**config.mk**
```make
export PLATFORM = ihp-sg13g2
export DESIGN_NAME = elevator_scheduler
export DESIGN_NICKNAME = d
export VERILOG_FILES = /design/src/rtl/elevator_pkg.sv /design/src/rtl/call_register.sv /design/src/rtl/elevator_scheduler.sv
export SDC_FILE = /design/constraint.sdc
export NUM_CORES = 1
export LEC_CHECK = 0
export ABC_AREA = 1
export BUFFER_PORTS_ARGS = -buffer_cell sg13g2_buf_2
export CORE_AREA = 35 35 98 101
export CTS_CLUSTER_DIAMETER = 80
export CTS_CLUSTER_SIZE = 8
export DETAILED_ROUTE_END_ITERATION = 12
export DIE_AREA = 0 0 133 136
export GPL_ROUTABILITY_DRIVEN = 0
export GPL_TIMING_DRIVEN = 1
export PLACE_DENSITY = 0.72
export RECOVER_POWER = 50
export SYNTH_ARGS = -nofsm -noshare
export SYNTH_HDL_FRONTEND = slang
export SYNTH_HIERARCHICAL = 1
export SYNTH_SLANG_ARGS = --single-unit
```
**constraint.sdc**
```tcl
create_clock -name clk -period 2.54 [get_ports clk]
set_clock_uncertainty 0.05 [all_clocks]
set_input_delay 0.635 -clock clk [delete_from_list [all_inputs] [get_ports clk]]
set_output_delay 0.635 -clock clk [all_outputs]
set_load 0.05 [all_outputs]
```
**src/rtl/elevator_pkg.sv**
```systemverilog
// Shared types for the elevator scheduler: FSM states, travel direction
// and the default building size.
package elevator_pkg;

    localparam int NUM_FLOORS_DEFAULT = 4;

    typedef enum logic [1:0] {
        IDLE,
        MOVE_UP,
        MOVE_DOWN,
        DOOR_OPEN
    } state_t;

    typedef enum logic {
        UP   = 1'b0,
        DOWN = 1'b1
    } dir_t;

endpackage

```
**src/rtl/call_register.sv**
```systemverilog
// Latched per-floor calls plus the demand reductions the scheduler steers by.
// Reductions are taken relative to eval_floor, which may be the floor the car is just reaching.
module call_register
    import elevator_pkg::*;
#(
    parameter int NUM_FLOORS = NUM_FLOORS_DEFAULT,
    parameter int FLOOR_W    = $clog2(NUM_FLOORS)
) (
    input  logic                  clk,
    input  logic                  reset,
    input  logic [NUM_FLOORS-1:0] call_req,
    input  logic                  serve,
    input  logic [FLOOR_W-1:0]    eval_floor,
    output logic [NUM_FLOORS-1:0] pending,
    output logic                  here,
    output logic                  above,
    output logic                  below
);

    logic [NUM_FLOORS-1:0] served_mask;

    always_comb begin
        served_mask = '0;
        if (serve) served_mask[eval_floor] = 1'b1;
    end

    // Clearing the served floor wins over a simultaneous new call for it.
    always_ff @(posedge clk) begin
        if (reset) pending <= '0;
        else       pending <= (pending | call_req) & ~served_mask;
    end

    always_comb begin
        here  = pending[eval_floor];
        above = 1'b0;
        below = 1'b0;
        for (int i = 0; i < NUM_FLOORS; i++) begin
            if (pending[i] && (i > int'(eval_floor))) above = 1'b1;
            if (pending[i] && (i < int'(eval_floor))) below = 1'b1;
        end
    end

endmodule

```
**src/rtl/elevator_scheduler.sv**
```systemverilog
// SCAN elevator controller: keeps travelling while calls lie ahead, times
// floor-to-floor travel and door dwell, and tracks the car floor.
module elevator_scheduler
    import elevator_pkg::*;
#(
    parameter int NUM_FLOORS  = NUM_FLOORS_DEFAULT,
    parameter int FLOOR_W     = $clog2(NUM_FLOORS),
    parameter int MOVE_CYCLES = 4,
    parameter int DOOR_CYCLES = 3
) (
    input  logic                  clk,
    input  logic                  reset,
    input  logic [NUM_FLOORS-1:0] call_req,
    output logic [FLOOR_W-1:0]    floor,
    output logic                  door_open,
    output logic                  moving_up,
    output logic                  moving_down,
    output logic [NUM_FLOORS-1:0] pending,
    output logic                  idle
);

    localparam int MCNT_W = (MOVE_CYCLES > 1) ? $clog2(MOVE_CYCLES) : 1;
    localparam int DCNT_W = (DOOR_CYCLES > 1) ? $clog2(DOOR_CYCLES) : 1;
    localparam logic [MCNT_W-1:0] MCNT_LAST = MCNT_W'(MOVE_CYCLES - 1);
    localparam logic [DCNT_W-1:0] DCNT_LAST = DCNT_W'(DOOR_CYCLES - 1);

    state_t              state;
    dir_t                dir;
    logic [MCNT_W-1:0]   mcnt;
    logic [DCNT_W-1:0]   dcnt;
    logic                step;
    logic                serve;
    logic                here;
    logic                above;
    logic                below;
    logic [FLOOR_W-1:0]  eval_floor;

    // On the arrival cycle every decision is made against the floor being entered.
    always_comb begin
        step       = ((state == MOVE_UP) || (state == MOVE_DOWN)) && (mcnt == MCNT_LAST);
        eval_floor = floor;
        if (step) eval_floor = (state == MOVE_UP) ? floor + FLOOR_W'(1) : floor - FLOOR_W'(1);
        serve      = (state == DOOR_OPEN) || (((state == IDLE) || step) && here);
    end

    call_register #(
        .NUM_FLOORS (NUM_FLOORS),
        .FLOOR_W    (FLOOR_W)
    ) u_calls (
        .clk        (clk),
        .reset      (reset),
        .call_req   (call_req),
        .serve      (serve),
        .eval_floor (eval_floor),
        .pending    (pending),
        .here       (here),
        .above      (above),
        .below      (below)
    );

    assign idle = (state == IDLE) && (pending == '0);

    always_ff @(posedge clk) begin
        if (reset) begin
            state       <= IDLE;
            floor       <= '0;
            dir         <= UP;
            mcnt        <= '0;
            dcnt        <= '0;
            door_open   <= 1'b0;
            moving_up   <= 1'b0;
            moving_down <= 1'b0;
        end else begin
            case (state)
                IDLE: begin
                    if (here) begin
                        state     <= DOOR_OPEN;
                        door_open <= 1'b1;
                        dcnt      <= '0;
                    end else if (above && ((dir == UP) || !below)) begin
                        state     <= MOVE_UP;
                        moving_up <= 1'b1;
                        dir       <= UP;
                        mcnt      <= '0;
                    end else if (below) begin
                        state       <= MOVE_DOWN;
                        moving_down <= 1'b1;
                        dir         <= DOWN;
                        mcnt        <= '0;
                    end
                end
                MOVE_UP, MOVE_DOWN: begin
                    if (!step) begin
                        mcnt <= mcnt + MCNT_W'(1);
                    end else begin
                        floor <= eval_floor;
                        mcnt  <= '0;
                        if (here) begin
                            state       <= DOOR_OPEN;
                            door_open   <= 1'b1;
                            moving_up   <= 1'b0;
                            moving_down <= 1'b0;
                            dcnt        <= '0;
                        end else if (!((state == MOVE_UP) ? above : below)) begin
                            state       <= IDLE;
                            moving_up   <= 1'b0;
                            moving_down <= 1'b0;
                        end
                    end
                end
                DOOR_OPEN: begin
                    // A fresh call at this floor holds the door open for a full dwell again.
                    if (call_req[floor]) begin
                        dcnt <= '0;
                    end else if (dcnt == DCNT_LAST) begin
                        state     <= IDLE;
                        door_open <= 1'b0;
                        dcnt      <= '0;
                    end else begin
                        dcnt <= dcnt + DCNT_W'(1);
                    end
                end
                default: begin
                    state       <= IDLE;
                    door_open   <= 1'b0;
                    moving_up   <= 1'b0;
                    moving_down <= 1'b0;
                end
            endcase
        end
    end

endmodule
```
; ---- Word level (Yosys, flattened, before mapping)
; Cells that the tools add are included.
[word_totals]
reg_bits = 16
output_inout_bits = 10
word_cells = 121
inputBits = 6
[op_classes]
n_lt_le_gt_ge = 9
addsub = 4
reduce_logical = 28
n_eq_ne = 15
bitwise = 5
muxes = 51
[op_table]
columns = op, count
row1 = two-way mux 2 bit, 18
row2 = two-way mux 1 bit, 23
row3 = case mux 2 bit (3 select lines), 2
row4 = logical AND 1 bit, 11
row5 = "inequality test 2 bit, second input constant", 5
row6 = AND reduction 5 bit, 2
row7 = AND reduction 3 bit, 3
row8 = "equality test 2 bit, second input constant", 4
row9 = "adder 2 x 1 -> 2 bit, second input constant", 3
row10 = "less-than comparator 2 x 3 -> 1 bit, second input constant", 2
row11 = AND reduction 6 bit, 1
row12 = AND 4 bit, 1
row13 = binary-select mux 1 bit (select 2 bit), 2
row14 = "> comparator 2 bit, first input constant", 2
row15 = logical NOT 4 bit, 1
row16 = logical OR 1 bit, 4
row17 = "less-than comparator 1 x 2 -> 1 bit, first input constant", 2
row18 = two-way mux 4 bit, 1
row19 = "inequality test 2 x 1 -> 1 bit, second input constant", 2
row20 = "inequality test 4 x 3 -> 1 bit, second input constant", 1
row21 = inverter 4 bit, 1
row22 = OR 4 bit, 1
row23 = case mux 1 bit (2 select lines), 2
row24 = case mux 2 bit (2 select lines), 1
row25 = 15 further kinds, 17

; ---- Depth between registers and ports, before layout
; Gate-level depths: netlist of the first run.
[depth]
depth_word = 15
depth_mapped = 17
mapped_depth_nobuf = 17

; ---- Hierarchy
; Netlist of the first run, hierarchy kept.
[by_module_without_submodules]
columns = mod, area_per_inst_um2, instances, cells_each, seq_area_each_um2
row1 = elevator_scheduler, 1358.9, 1, 103, 587.9
row2 = call_register, 489.9, 1, 38, 196.0

; ---- Worst setup path after synthesis of the first run
; No wires, ideal clock.
[synth_timing]
path_kind = register to register
start = register floor[0]
end = register state[0]
period_less_slack_ns = 1.842
required_time_ns = 2.370
setup_time_ns = 0.120
n_path_buf = 0
slack_ns = 0.698
stages_incl_launch_ff = 12
arrival_ns = 1.671
path_cell_list = dfrbpq_1 > xnor2_1 > nand2_1 > xnor2_1 > a21oi_1 > o21ai_1 > nor2_1 > and2_1 > a21oi_1 > nand3_1 > nand2_1 > nor2b_1
[synth_via]
elab_chain_len = 14
word_cells_on_any_way = 39
cone_classes = add/sub: 2 / order compare: 6 / eq/ne: 3 / mux: 18 / reduce/logical: 10
[synth_lines]
columns = item, line
row1 = from (decl), elevator_scheduler.sv:14  ; output logic [FLOOR_W-1:0] floor,
row2 = from (signal assigned), elevator_scheduler.sv:96  ; floor <= eval_floor;
row3 = subtractor 2 x 1 -> 2 bit / adder 2 x 1 -> 2 bit (equally long branches), elevator_scheduler.sv:42  ; if (step) eval_floor = (state == MOVE_UP) ? floor + FLOOR_W'(1) : floor - FLOOR_W'(1);
row4 = two-way mux 2 bit * (2 in series), elevator_scheduler.sv:42
row5 = named net eval_floor[1], elevator_scheduler.sv:36  ; logic [FLOOR_W-1:0] eval_floor;
row6 = less-than comparator 1 x 2 -> 1 bit, call_register.sv:39  ; if (pending[i] && (i < int'(eval_floor))) below = 1'b1;
row7 = logical AND 1 bit, call_register.sv:39
row8 = two-way mux 1 bit (2 in series), call_register.sv:39
row9 = two-way mux 1 bit *, call_register.sv:39
row10 = named net below, elevator_scheduler.sv:35  ; logic below;
row11 = logical NOT 1 bit, elevator_scheduler.sv:80  ; end else if (above && ((dir == UP) || !below)) begin
row12 = logical OR 1 bit, elevator_scheduler.sv:80
row13 = logical AND 1 bit, elevator_scheduler.sv:80
row14 = two-way mux 2 bit, elevator_scheduler.sv:80
row15 = two-way mux 2 bit, elevator_scheduler.sv:76  ; if (here) begin
row16 = case mux 2 bit (3 select lines), elevator_scheduler.sv:74  ; case (state)
row17 = to (signal assigned), elevator_scheduler.sv:77  ; state <= DOOR_OPEN;
row18 = to (signal assigned), elevator_scheduler.sv:81  ; state <= MOVE_UP;
row19 = to (signal assigned), elevator_scheduler.sv:86  ; state <= MOVE_DOWN;
row20 = to (decl), elevator_scheduler.sv:27  ; state_t state;
; Mark *: on every way through the listed nets, which the timed path passes. The rest lies on a longest branch. The select of a mux whose other input is x is not followed.
; A chain may end at the register's enable or synchronous reset.

; ---- Worst setup path after layout of the first run
[layout_timing]
start = register state[0]
end = register state[1]
[layout_via]
elab_chain_len = 15
word_cells_on_any_way = 44
cone_classes = order compare: 6 / eq/ne: 8 / mux: 16 / reduce/logical: 14
[layout_lines]
columns = item, line
row1 = from (signal assigned), elevator_scheduler.sv:65  ; state <= IDLE;
row2 = from (signal assigned), elevator_scheduler.sv:77
row3 = from (signal assigned), elevator_scheduler.sv:81
row4 = equality test 2 x 1 -> 1 bit / equality test 2 bit (equally long branches), "elevator_scheduler.sv:40, elevator_scheduler.sv:42"
row5 = logical OR 1 bit, elevator_scheduler.sv:40  ; step = ((state == MOVE_UP) || (state == MOVE_DOWN)) && (mcnt == MCNT_LAST);
row6 = logical AND 1 bit, elevator_scheduler.sv:40
row7 = two-way mux 2 bit *, elevator_scheduler.sv:42
row8 = named net eval_floor[1], elevator_scheduler.sv:36
row9 = less-than comparator 1 x 2 -> 1 bit, call_register.sv:39
row10 = logical AND 1 bit, call_register.sv:39
row11 = two-way mux 1 bit (2 in series), call_register.sv:39
row12 = two-way mux 1 bit *, call_register.sv:39
row13 = named net below, elevator_scheduler.sv:35
row14 = logical NOT 1 bit, elevator_scheduler.sv:80
row15 = logical OR 1 bit, elevator_scheduler.sv:80
row16 = logical AND 1 bit, elevator_scheduler.sv:80
row17 = two-way mux 2 bit, elevator_scheduler.sv:80
row18 = two-way mux 2 bit, elevator_scheduler.sv:76
row19 = case mux 2 bit (3 select lines), elevator_scheduler.sv:74
; Marked as above.

==> flow_summary.html, run 1 <==
<table>
<tr><th>Metric</th><th>Value</th></tr>
<tr><th colspan="2">Global routing</th></tr>
<tr><td>Initial antenna violation count</td><td>0</td></tr>
<tr><td>Via count of the first global-routing pass</td><td>1002</td></tr>
<tr><td>Congestion Overflow GR</td><td>0</td></tr>
<tr><td>Largest net degree at the start of global routing</td><td>8</td></tr>
<tr><td>Total track usage</td><td>0.0287</td></tr>
<tr><td>First-pass GRT wire length</td><td>5720 um</td></tr>
<tr><th colspan="2">STA</th></tr>
<tr><td>Final number of hold-violating endpoints</td><td>0</td></tr>
<tr><td>RSZ-0062 raised after global routing</td><td>false</td></tr>
<tr><td>Sum of negative setup slack</td><td>0 ns</td></tr>
<tr><td>Max-fanout violation count</td><td>0</td></tr>
<tr><td>Tightest slew margin relative to the limit</td><td>0.842</td></tr>
<tr><td>Final Cycle Share</td><td>0.859</td></tr>
<tr><td>Endpoints failing setup</td><td>0</td></tr>
<tr><td>Measured slew at the worst slew-check pin</td><td>0.396 ns</td></tr>
<tr><td>Shortest period the worst path allows</td><td>2.18 ns</td></tr>
<tr><td>Upper clock frequency limit</td><td>0.458 GHz</td></tr>
<tr><td>Max Transition Viols Final</td><td>0</td></tr>
<tr><td>PnR worst setup slack</td><td>0.358 ns</td></tr>
<tr><th colspan="2">Finish</th></tr>
<tr><td>Area overhead of the layout relative to synthesis</td><td>14.1%</td></tr>
<tr><td>Filler Cells Inserted</td><td>229</td></tr>
<tr><td>Total number of nets in the final design</td><td>183</td></tr>
<tr><td>Share of final-layout standard cells stronger than drive strength 1</td><td>0.131</td></tr>
<tr><td>Diode count</td><td>0</td></tr>
<tr><th colspan="2">Floorplanning</th></tr>
<tr><td>Starting density of the core</td><td>0.486</td></tr>
<tr><td>Placement Rows</td><td>16</td></tr>
<tr><td>Overall die area</td><td>0.0181 mm2</td></tr>
<tr><td>Die X-Extent</td><td>133 um</td></tr>
<tr><td>Number of tapcells</td><td>0</td></tr>
<tr><td>Height of the die</td><td>136 um</td></tr>
<tr><td>Area of the core</td><td>0.00380 mm2</td></tr>
<tr><td>Top-level port count</td><td>16</td></tr>
<tr><th colspan="2">Yosys</th></tr>
<tr><td>Share of the yosys chip area belonging to registers</td><td>0.424</td></tr>
<tr><td>Leading cell type by number of instances after synthesis</td><td>sg13g2_inv_1</td></tr>
<tr><td>Flop and latch count out of synthesis</td><td>16</td></tr>
<tr><td>Top post-synthesis cells by count</td><td>sg13g2_inv_1 (19), sg13g2_dfrbpq_1 (16), sg13g2_nor2_1 (16)</td></tr>
<tr><td>Yosys top cell area share</td><td>0.424</td></tr>
<tr><td>Mapped Avg Cell Area</td><td>13.1 um2</td></tr>
<tr><td>Area contributors post-synth</td><td>sg13g2_dfrbpq_1 (42%), sg13g2_a21oi_1 (6.4%), sg13g2_o21ai_1 (6.4%)</td></tr>
<tr><td>Count of different cell masters after synthesis</td><td>23</td></tr>
<tr><td>Number of instances in the synthesized netlist</td><td>141</td></tr>
<tr><td>Post-synthesis instance area</td><td>0.00185 mm2</td></tr>
<tr><td>Dominant register cell in the synthesized netlist</td><td>sg13g2_dfrbpq_1</td></tr>
<tr><td>Count of yosys warnings during synthesis</td><td>4</td></tr>
<tr><td>Synth area leader</td><td>sg13g2_dfrbpq_1</td></tr>
<tr><th colspan="2">Placed design</th></tr>
<tr><td>HPWL after detailed placement</td><td>2870 um</td></tr>
<tr><td>Setup WS pre-CTS</td><td>0.420 ns</td></tr>
<tr><td>Number of buffers added on ports</td><td>15</td></tr>
<tr><th colspan="2">Worst setup path</th></tr>
<tr><td>Reg2reg path depth</td><td>14</td></tr>
<tr><td>Endpoint of the lowest-slack register-to-register path</td><td>state[1]</td></tr>
<tr><td>Worst Path Class, Setup</td><td>reg -&gt; reg</td></tr>
<tr><td>Stage delay of the slowest cell on the critical path</td><td>0.33 ns</td></tr>
<tr><td>Maximum net fanout on the critical path</td><td>7</td></tr>
<tr><td>Cells along the critical path</td><td>inv_4, nor2_2, nor2_1, nor2_2, nand2_1, xnor2_1, nor2_2, o21ai_1, nor2_1, and2_1, a21oi_1, nand3_1, nand2_1, nor2b_1</td></tr>
<tr><td>Register-to-Register Setup Slack</td><td>0.36 ns</td></tr>
<tr><td>Cell repeated most along the worst path</td><td>sg13g2_nor2_2</td></tr>
<tr><td>End point of the critical path</td><td>state[1]</td></tr>
<tr><td>Setup crit start kind</td><td>flip-flop</td></tr>
<tr><td>R2r startpoint</td><td>state[0]</td></tr>
<tr><td>Crit path capture type</td><td>flip-flop</td></tr>
<tr><td>Logic depth of the worst setup path including buffers</td><td>14</td></tr>
<tr><td>Family with the most delay on the worst path</td><td>simple AND/OR/NAND/NOR gates</td></tr>
<tr><td>Data arrival time of the critical path</td><td>2.20 ns</td></tr>
<tr><td>Required time of the critical path</td><td>2.56 ns</td></tr>
<tr><td>Critical Path Start</td><td>state[0]</td></tr>
<tr><td>Buffers plus inverters on the worst setup path</td><td>1</td></tr>
<tr><td>Critical Path Slowest Stage Cell</td><td>sg13g2_xnor2_1</td></tr>
<tr><th colspan="2">Clocking</th></tr>
<tr><td>Clock input transition at the sequential cells of the worst setup and hold paths</td><td>0.05 ns</td></tr>
<tr><td>Post-CTS Hold Buffers</td><td>0</td></tr>
<tr><td>TritonCTS clock tree</td><td>done</td></tr>
<tr><td>Number of setup buffers added after CTS</td><td>0</td></tr>
<tr><td>TritonCTS buffer count</td><td>5</td></tr>
<tr><td>Clk sink count</td><td>16</td></tr>
<tr><td>CTS H-Tree Depth</td><td>2</td></tr>
<tr><td>Latest clock arrival within the worst-skew pair</td><td>0.19 ns</td></tr>
<tr><td>Maximum buffer depth of the clock tree</td><td>2</td></tr>
<tr><td>Root Buffer Master</td><td>sg13g2_buf_2</td></tr>
<tr><td>Post-cts gate resize count</td><td>0</td></tr>
<tr><th colspan="2">Detailed routing</th></tr>
<tr><td>Router iterations before antenna repair</td><td>4</td></tr>
<tr><td>Ratio of routed vias to standard cells</td><td>5.61</td></tr>
<tr><td>Iter 0 DRT Violations</td><td>103</td></tr>
<tr><td>Antenna violation net count after detailed routing</td><td>0</td></tr>
<tr><td>Overall via count from detail_route</td><td>981</td></tr>
<tr><td>Total Wirelength</td><td>3500 um</td></tr>
<tr><td>Final routed DRC violation total</td><td>0</td></tr>
<tr><td>Routed len/inst</td><td>20.0 um</td></tr>
<tr><th colspan="2">Run status</th></tr>
<tr><td>Run status</td><td>complete, no violations</td></tr>
<tr><th colspan="2">Hold path</th></tr>
<tr><td>Worst Hold Class</td><td>reg -&gt; reg</td></tr>
<tr><td>Number of stages on the worst hold path</td><td>2</td></tr>
<tr><th colspan="2">Power and ir drop</th></tr>
<tr><td>Total power divided by cell area</td><td>391 mW/mm2</td></tr>
<tr><td>Leakage Power</td><td>112 nW</td></tr>
<tr><td>Maximum vdd drop</td><td>3.21 mV</td></tr>
<tr><th colspan="2">Flow run</th></tr>
<tr><td>Maxcap violations</td><td>0</td></tr>
</table>
-- layout make-up --
type / count / area, um2 / share of cell area
inverters: 23 / 140 / 0.0662
tie cells: 16 / 116 / 0.0550
clock buffers: 5 / 45.4 / 0.0215
repair buffers: 15 / 118 / 0.0559
multi-input cells: 100 / 907 / 0.430
flip-flops and latches: 16 / 784 / 0.371
-- layer usage --
layer	vias to the layer above	track usage	wire, um
Metal5	-	0	0
Metal4	0	0	141
Metal3	27	0.0485	1580
Metal2	432	0.0687	1780
Metal1	522	-	-
-- registers in the layout, summed over array words and instances, names as in the netlist --
register         count
u_calls/pending      4
dcnt                 2
floor                2
mcnt                 2
state                2
dir                  1
door_open            1
moving_down          1
moving_up            1
-- logic make-up (layout without fill, tap and decap cells) --
family	Yosys count	after routing	share of synthesized area
AOI/OAI and AO/OA	30	30	0.154
xor gates and xnor gates	3	3	0.0236
buffers and inverters	23	43	0.0756
DFF	16	16	0.424
other	2	16	0.00785
and+or+nand+nor	67	67	0.315
-- stage by stage --
step	util	hold slack (ns)	instances	cell area, um2	power (mW)
2_1_floorplan	-	0.227	155	1950	0.673
3_3_place_gp	0.549	0.231	170	2090	0.742
3_5_place_dp	0.549	0.232	170	2090	0.746
4_1_cts	0.561	0.248	175	2130	0.841
5_1_grt	0.555	0.270	175	2110	0.876
6_report	0.555	0.239	175	2110	0.826
-- how the worst min path moves through the flow --
stage | from | endpoint | slack, ns
4_1_cts | moving_down | moving_down | 0.25
6_report | moving_down | moving_down | 0.24
5_1_grt | moving_down | moving_down | 0.27
2_1_floorplan | dcnt[1] | dcnt[1] | 0.23
3_3_place_gp | door_open | door_open | 0.23
3_5_place_dp | moving_down | moving_down | 0.23
-- worst min-delay path, cell delays in order, from the launching register on --
cell and delay [ns]:
sg13g2_dfrbpq_1 0.18, sg13g2_inv_1 0.03, sg13g2_a21oi_1 0.05
-- power breakdown --
group	internal, mW	switching [mW]
clock network	0.0389	0.0553
registers	0.415	0.0289
logic	0.0982	0.189
total	0.553	0.273
-- cell usage in the layout, fill, tap and decap left out --
cell type / count
sg13g2_nand4_1: 3
sg13g2_nor2b_1: 8
sg13g2_nand3_1: 4
sg13g2_a21oi_1: 13
sg13g2_nand2b_1: 5
sg13g2_a21oi_2: 1
sg13g2_buf_2: 10
sg13g2_a22oi_1: 2
sg13g2_and2_1: 3
sg13g2_nor2_1: 17
sg13g2_xnor2_1: 3
sg13g2_inv_1: 19
sg13g2_and3_1: 1
sg13g2_a21o_1: 1
sg13g2_buf_1: 10
sg13g2_nand2_1: 14
sg13g2_dfrbpq_1: 16
sg13g2_nor4_1: 2
sg13g2_nor3_1: 2
sg13g2_nor2_2: 3
sg13g2_o21ai_1: 13
sg13g2_nand2_2: 5
sg13g2_inv_4: 2
sg13g2_tiehi: 16
sg13g2_inv_2: 2
No activity file was read; power rests on OpenSTA's default activity.
==> run 2: changes to the inputs <==
SKIP_CTS_REPAIR_TIMING = 1   (was not set)
clock period = 2.35 ns   (was 2.54 ns; I/O delays follow)
==> flow_summary.html, run 2 (synthesis gave the netlist of run 1 again) <==
<table>
<tr><th>Metric</th><th>Value</th></tr>
<tr><th colspan="2">Global routing</th></tr>
<tr><td>Routing usage on Metal2</td><td>0.0702</td></tr>
<tr><td>Congestion Overflow GR</td><td>0</td></tr>
<tr><td>Layer with the highest usage after global routing</td><td>Metal2</td></tr>
<tr><td>Initial antenna violation count</td><td>0</td></tr>
<tr><td>Largest net degree at the start of global routing</td><td>8</td></tr>
<tr><td>Metal3 Track Usage GR</td><td>0.0451</td></tr>
<tr><td>Total track usage</td><td>0.0281</td></tr>
<tr><td>Via count of the first global-routing pass</td><td>935</td></tr>
<tr><td>Metal4 track demand over resource in global routing</td><td>0</td></tr>
<tr><td>First-pass GRT wire length</td><td>5520 um</td></tr>
<tr><th colspan="2">Clocking</th></tr>
<tr><td>Clk sink count</td><td>16</td></tr>
<tr><td>TritonCTS buffer count</td><td>5</td></tr>
<tr><td>Maximum buffer depth of the clock tree</td><td>2</td></tr>
<tr><td>Clock input transition at the sequential cells of the worst setup and hold paths</td><td>0.05 ns</td></tr>
<tr><td>Latest clock arrival within the worst-skew pair</td><td>0.19 ns</td></tr>
<tr><td>CTS H-Tree Depth</td><td>2</td></tr>
<tr><td>Root Buffer Master</td><td>sg13g2_buf_2</td></tr>
<tr><td>TritonCTS clock tree</td><td>done</td></tr>
<tr><th colspan="2">Finish</th></tr>
<tr><td>Most frequent cells in the layout</td><td>sg13g2_inv_1 (19), sg13g2_nor2_1 (16), sg13g2_dfrbpq_1 (16), sg13g2_tiehi (16), sg13g2_nand2_1 (14)</td></tr>
<tr><td>Area taken by flip-flops and latches</td><td>784 um2</td></tr>
<tr><td>Most frequent standard cell in the layout excluding fill and tap cells</td><td>sg13g2_inv_1</td></tr>
<tr><td>Combined area of the multi-input logic cells</td><td>911 um2</td></tr>
<tr><td>Share of final-layout standard cells stronger than drive strength 1</td><td>0.137</td></tr>
<tr><td>Final Core Density</td><td>0.556</td></tr>
<tr><td>Number of non-filler instances in the completed layout</td><td>175</td></tr>
<tr><td>Final instance area</td><td>0.00211 mm2</td></tr>
<tr><td>Diode count</td><td>0</td></tr>
<tr><td>Total number of nets in the final design</td><td>183</td></tr>
<tr><td>Largest register FFs</td><td>4</td></tr>
<tr><td>Register containing the most flip-flops in the final layout</td><td>u_calls/pending</td></tr>
<tr><td>Area overhead of the layout relative to synthesis</td><td>14.3%</td></tr>
<tr><td>Filler Cells Inserted</td><td>238</td></tr>
<tr><th colspan="2">STA</th></tr>
<tr><td>Measured slew at the worst slew-check pin</td><td>0.378 ns</td></tr>
<tr><td>Shortest period the worst path allows</td><td>2.13 ns</td></tr>
<tr><td>Max Transition Viols Final</td><td>0</td></tr>
<tr><td>PnR worst setup slack</td><td>0.217 ns</td></tr>
<tr><td>Final number of hold-violating endpoints</td><td>0</td></tr>
<tr><td>Tightest slew margin relative to the limit</td><td>0.849</td></tr>
<tr><td>Sum of negative setup slack</td><td>0 ns</td></tr>
<tr><td>Final Cycle Share</td><td>0.908</td></tr>
<tr><td>Post-Route Hold Slack</td><td>0.239 ns</td></tr>
<tr><td>RSZ-0062 raised after global routing</td><td>false</td></tr>
<tr><td>Upper clock frequency limit</td><td>0.469 GHz</td></tr>
<tr><td>Endpoints failing setup</td><td>0</td></tr>
<tr><td>Max-fanout violation count</td><td>0</td></tr>
<tr><th colspan="2">Run status</th></tr>
<tr><td>Run status</td><td>complete, no violations</td></tr>
<tr><th colspan="2">Worst setup path</th></tr>
<tr><td>Required time of the critical path</td><td>2.36 ns</td></tr>
<tr><td>Setup crit start kind</td><td>flip-flop</td></tr>
<tr><td>Maximum net fanout on the critical path</td><td>7</td></tr>
<tr><td>Crit path capture type</td><td>flip-flop</td></tr>
<tr><td>Worst Path Class, Setup</td><td>reg -&gt; reg</td></tr>
<tr><td>Data arrival time of the critical path</td><td>2.15 ns</td></tr>
<tr><th colspan="2">Detailed routing</th></tr>
<tr><td>Total Wirelength</td><td>3440 um</td></tr>
<tr><td>Routed len/inst</td><td>19.6 um</td></tr>
<tr><td>Final routed DRC violation total</td><td>0</td></tr>
<tr><td>Overall via count from detail_route</td><td>954</td></tr>
<tr><td>Iter 0 DRT Violations</td><td>81</td></tr>
<tr><td>Router iterations before antenna repair</td><td>4</td></tr>
<tr><td>Antenna violation net count after detailed routing</td><td>0</td></tr>
<tr><td>Ratio of routed vias to standard cells</td><td>5.45</td></tr>
<tr><th colspan="2">Power and ir drop</th></tr>
<tr><td>Total power consumption of the routed design</td><td>894 uW</td></tr>
<tr><td>Total power divided by cell area</td><td>423 mW/mm2</td></tr>
<tr><td>Leakage Power</td><td>110 nW</td></tr>
<tr><td>Maximum vdd drop</td><td>3.00 mV</td></tr>
<tr><th colspan="2">Floorplanning</th></tr>
<tr><td>Overall die area</td><td>0.0181 mm2</td></tr>
<tr><td>Die X-Extent</td><td>133 um</td></tr>
<tr><td>Height of the die</td><td>136 um</td></tr>
<tr><td>Number of tapcells</td><td>0</td></tr>
<tr><td>Placement Rows</td><td>16</td></tr>
<tr><td>Area of the core</td><td>0.00380 mm2</td></tr>
<tr><td>Top-level port count</td><td>16</td></tr>
<tr><td>Starting density of the core</td><td>0.486</td></tr>
<tr><th colspan="2">Placed design</th></tr>
<tr><td>Post-place instance area</td><td>0.00209 mm2</td></tr>
<tr><td>Setup WS pre-CTS</td><td>0.250 ns</td></tr>
<tr><td>HPWL after detailed placement</td><td>2840 um</td></tr>
<tr><td># placed instances</td><td>170</td></tr>
<tr><td>Number of buffers added on ports</td><td>15</td></tr>
<tr><th colspan="2">Hold path</th></tr>
<tr><td>Worst Hold Class</td><td>reg -&gt; reg</td></tr>
<tr><th colspan="2">Flow run</th></tr>
<tr><td>Maxcap violations</td><td>0</td></tr>
</table>
-- run 2: worst paths after layout --
path / slack, ns / cells after the start / end / from
max: 0.22 / 14 / state[1] / state[0]
max reg2reg: 0.22 / 14 / state[1] / state[0]
min: 0.24 / 2 / moving_down / moving_down
min reg2reg: 0.24 / 2 / moving_down / moving_down
-- run 2: layout make-up --
cell class	instances	share of cell area
multi-input combinational	100	0.431
inverter	23	0.0661
timing repair buffer	15	0.0558
clock buffer	5	0.0215
tie	16	0.0549
sequential	16	0.371
-- run 2: metal layers --
| layer | up-vias | routed length [um] | share of wire |
|---|---|---|---|
| Metal1 | 518 | - | - |
| Metal2 | 400 | 1790 | 0.52 |
| Metal3 | 36 | 1490 | 0.43 |
| Metal4 | 0 | 153 | 0.045 |
| Metal5 | - | 0 | 0 |
-- run 2: worst max-delay path, stage by stage, from the launching register on --
cell and delay (ns):
sg13g2_dfrbpq_1 0.26, sg13g2_inv_4 0.05, sg13g2_nor2_2 0.09, sg13g2_nor2_2 0.09
sg13g2_nor2_2 0.11, sg13g2_nand2_1 0.08, sg13g2_xnor2_1 0.32, sg13g2_nor2_2 0.15
sg13g2_o21ai_1 0.23, sg13g2_nor2_1 0.11, sg13g2_and2_1 0.10, sg13g2_a21oi_1 0.11
sg13g2_nand3_1 0.14, sg13g2_nand2_1 0.05, sg13g2_nor2b_1 0.09
-- run 2: where the power goes --
part / switching (mW) / total [mW] / internal (mW)
Clock: 0.0610 / 0.103 / 0.0421
Combinational: 0.203 / 0.311 / 0.107
Sequential: 0.0311 / 0.480 / 0.449
Total: 0.295 / 0.894 / 0.598
==> run 3: changes to the inputs <==
CORE_AREA = not set   (was 35 35 98 101)
CORE_MARGIN = 35   (was not set)
CORE_UTILIZATION = 45   (was not set)
DIE_AREA = not set   (was 0 0 133 136)
PLACE_DENSITY = not set   (was 0.72)
PLACE_DENSITY_LB_ADDON = 0.3   (was not set)
==> flow_summary.html, run 3 (synthesis gave the netlist of run 1 again) <==
<table>
<tr><th>Metric</th><th>Value</th></tr>
<tr><th colspan="2">Run status</th></tr>
<tr><td>Run status</td><td>complete, no violations</td></tr>
<tr><th colspan="2">Global routing</th></tr>
<tr><td>Largest net degree at the start of global routing</td><td>8</td></tr>
<tr><td>First-pass GRT wire length</td><td>5610 um</td></tr>
<tr><td>Via count of the first global-routing pass</td><td>966</td></tr>
<tr><td>Total track usage</td><td>0.0281</td></tr>
<tr><td>Congestion Overflow GR</td><td>0</td></tr>
<tr><td>Initial antenna violation count</td><td>0</td></tr>
<tr><th colspan="2">Detailed routing</th></tr>
<tr><td>Final routed DRC violation total</td><td>0</td></tr>
<tr><td>Ratio of routed vias to standard cells</td><td>5.38</td></tr>
<tr><td>Overall via count from detail_route</td><td>947</td></tr>
<tr><td>Iter 0 DRT Violations</td><td>60</td></tr>
<tr><td>Total Wirelength</td><td>3440 um</td></tr>
<tr><td>Routed len/inst</td><td>19.6 um</td></tr>
<tr><td>Antenna violation net count after detailed routing</td><td>0</td></tr>
<tr><td>Router iterations before antenna repair</td><td>4</td></tr>
<tr><th colspan="2">Worst setup path</th></tr>
<tr><td>Reg2reg path depth</td><td>18</td></tr>
<tr><td>Cells along the critical path</td><td>inv_4, nor2_2, nor2_2, nor2_2, nand2_1, xnor2_1, buf_2, inv_4, nand2_2, nor2b_1, nor2_1, nand2_1, nor3_1, and2_1, a21oi_1, nand3_1, nand2_1, nor2b_1</td></tr>
<tr><td>R2r startpoint</td><td>state[0]</td></tr>
<tr><td>Endpoint of the lowest-slack register-to-register path</td><td>state[1]</td></tr>
<tr><td>Buffers plus inverters on the worst setup path</td><td>3</td></tr>
<tr><td>Required time of the critical path</td><td>2.38 ns</td></tr>
<tr><td>Register-to-Register Setup Slack</td><td>0.22 ns</td></tr>
<tr><td>Stage delay of the slowest cell on the critical path</td><td>0.25 ns</td></tr>
<tr><td>Maximum net fanout on the critical path</td><td>6</td></tr>
<tr><td>Worst Path Class, Setup</td><td>reg -&gt; reg</td></tr>
<tr><td>Crit path capture type</td><td>flip-flop</td></tr>
<tr><td>Setup crit start kind</td><td>flip-flop</td></tr>
<tr><td>Critical Path Slowest Stage Cell</td><td>sg13g2_dfrbpq_1</td></tr>
<tr><td>Family with the most delay on the worst path</td><td>simple AND/OR/NAND/NOR gates</td></tr>
<tr><td>Data arrival time of the critical path</td><td>2.16 ns</td></tr>
<tr><th colspan="2">Floorplanning</th></tr>
<tr><td>Height of the die</td><td>134 um</td></tr>
<tr><td>Area of the core</td><td>0.00386 mm2</td></tr>
<tr><td>Number of tapcells</td><td>0</td></tr>
<tr><td>Die X-Extent</td><td>134 um</td></tr>
<tr><td>Top-level port count</td><td>16</td></tr>
<tr><td>Starting density of the core</td><td>0.479</td></tr>
<tr><td>Overall die area</td><td>0.0180 mm2</td></tr>
<tr><td>Placement Rows</td><td>16</td></tr>
<tr><th colspan="2">STA</th></tr>
<tr><td>Endpoints failing setup</td><td>0</td></tr>
<tr><td>RSZ-0062 raised after global routing</td><td>false</td></tr>
<tr><td>Measured slew at the worst slew-check pin</td><td>0.279 ns</td></tr>
<tr><td>Final number of hold-violating endpoints</td><td>0</td></tr>
<tr><td>PnR worst setup slack</td><td>0.219 ns</td></tr>
<tr><td>Tightest slew margin relative to the limit</td><td>0.889</td></tr>
<tr><td>Max-fanout violation count</td><td>0</td></tr>
<tr><td>Post-Route Hold Slack</td><td>0.248 ns</td></tr>
<tr><td>Max Transition Viols Final</td><td>0</td></tr>
<tr><td>Sum of negative setup slack</td><td>0 ns</td></tr>
<tr><td>Upper clock frequency limit</td><td>0.469 GHz</td></tr>
<tr><td>Final Cycle Share</td><td>0.907</td></tr>
<tr><td>Shortest period the worst path allows</td><td>2.13 ns</td></tr>
<tr><th colspan="2">Clocking</th></tr>
<tr><td>TritonCTS buffer count</td><td>5</td></tr>
<tr><td>Clock input transition at the sequential cells of the worst setup and hold paths</td><td>0.05 ns</td></tr>
<tr><td>Clk sink count</td><td>16</td></tr>
<tr><td>Root Buffer Master</td><td>sg13g2_buf_2</td></tr>
<tr><td>Latest clock arrival within the worst-skew pair</td><td>0.19 ns</td></tr>
<tr><td>TritonCTS clock tree</td><td>done</td></tr>
<tr><td>Maximum buffer depth of the clock tree</td><td>2</td></tr>
<tr><td>CTS H-Tree Depth</td><td>2</td></tr>
<tr><th colspan="2">Hold path</th></tr>
<tr><td>Worst Hold Class</td><td>reg -&gt; reg</td></tr>
<tr><td>Hold EP</td><td>door_open</td></tr>
<tr><td>Worst Hold Launch</td><td>door_open</td></tr>
<tr><td>Number of stages on the worst hold path</td><td>2</td></tr>
<tr><th colspan="2">Power and ir drop</th></tr>
<tr><td>Total power divided by cell area</td><td>422 mW/mm2</td></tr>
<tr><td>Combinational share of power</td><td>0.353</td></tr>
<tr><td>Net Sw Power</td><td>296 uW</td></tr>
<tr><td>Leakage Power</td><td>115 nW</td></tr>
<tr><td>Total power consumption of the routed design</td><td>895 uW</td></tr>
<tr><td>Switching share of total power</td><td>0.331</td></tr>
<tr><td>Maximum vdd drop</td><td>3.14 mV</td></tr>
<tr><td>Portion of total power attributed to the clock network</td><td>0.110</td></tr>
<tr><td>Cell-internal power</td><td>599 uW</td></tr>
<tr><td>Proportion of power drawn by flip-flops and latches</td><td>0.537</td></tr>
<tr><th colspan="2">Finish</th></tr>
<tr><td>Diode count</td><td>0</td></tr>
<tr><td>Most frequent standard cell in the layout excluding fill and tap cells</td><td>sg13g2_inv_1</td></tr>
<tr><td>Register containing the most flip-flops in the final layout</td><td>u_calls/pending</td></tr>
<tr><td>Share of final-layout standard cells stronger than drive strength 1</td><td>0.142</td></tr>
<tr><td>Total number of nets in the final design</td><td>184</td></tr>
<tr><td>Most frequent cells in the layout</td><td>sg13g2_inv_1 (19), sg13g2_nor2_1 (16), sg13g2_dfrbpq_1 (16), sg13g2_tiehi (16), sg13g2_nand2_1 (14)</td></tr>
<tr><td>Largest register FFs</td><td>4</td></tr>
<tr><td>Area overhead of the layout relative to synthesis</td><td>14.8%</td></tr>
<tr><th colspan="2">Placed design</th></tr>
<tr><td>Number of buffers added on ports</td><td>15</td></tr>
<tr><td>Setup WS pre-CTS</td><td>0.226 ns</td></tr>
<tr><td>HPWL after detailed placement</td><td>2830 um</td></tr>
<tr><th colspan="2">Flow run</th></tr>
<tr><td>Maxcap violations</td><td>0</td></tr>
</table>
-- run 3: changes by cell type in the layout (fill, tap and decap cells not counted), sizes merged --
| cell | previous run | this run |
|---|---|---|
| buf | 20 | 21 |
-- run 3: worst min-delay path: stages (launching register included) --
cell and delay (ns):
sg13g2_dfrbpq_1 0.19, sg13g2_inv_1 0.03, sg13g2_a21oi_1 0.05
-- run 3: power by group through the flow --
stage          clock network (mW)  logic (mW)  registers [mW]
5_1_grt                     0.111       0.352           0.485
6_report                   0.0988       0.316           0.481
4_1_cts                     0.103       0.324           0.482
2_1_floorplan                   0       0.202           0.526
3_5_place_dp                    0       0.322           0.487
3_3_place_gp                    0       0.316           0.485
-- run 3: layout make-up --
type	count	area, um2
Clock buffer	5	45.4
Fill cell	234	1740
Inverter	23	140
Multi-Input combinational cell	100	911
Sequential cell	16	784
Tie cell	16	116
Timing Repair Buffer	16	127
-- run 3: how the worst max path moves through the flow --
stage / slack [ns] / from / to / cells after the start
after floorplan: 0.51 / floor[0] / state[0] / 11
after global placement: 0.27 / state[0] / state[1] / 14
after detailed placement: 0.23 / state[0] / state[1] / 14
after CTS: 0.19 / state[0] / state[1] / 14
after global routing: 0.01 / state[0] / state[1] / 18
final: 0.22 / state[0] / state[1] / 18
-- run 3: stage by stage --
step	cells	area [um2]	util
floorplan	155	1950	-
global placement	170	2090	0.540
detailed placement	170	2090	0.540
CTS	175	2130	0.552
global route	176	2120	0.550
finish	176	2120	0.550
-- run 3: routing by layer --
metal,global-route usage,vias to the layer above,wire [um]
Metal5,0,-,0
Metal3,0.0469,27,1470
Metal4,0,0,169
Metal2,0.0674,400,1800
Metal1,-,520,-
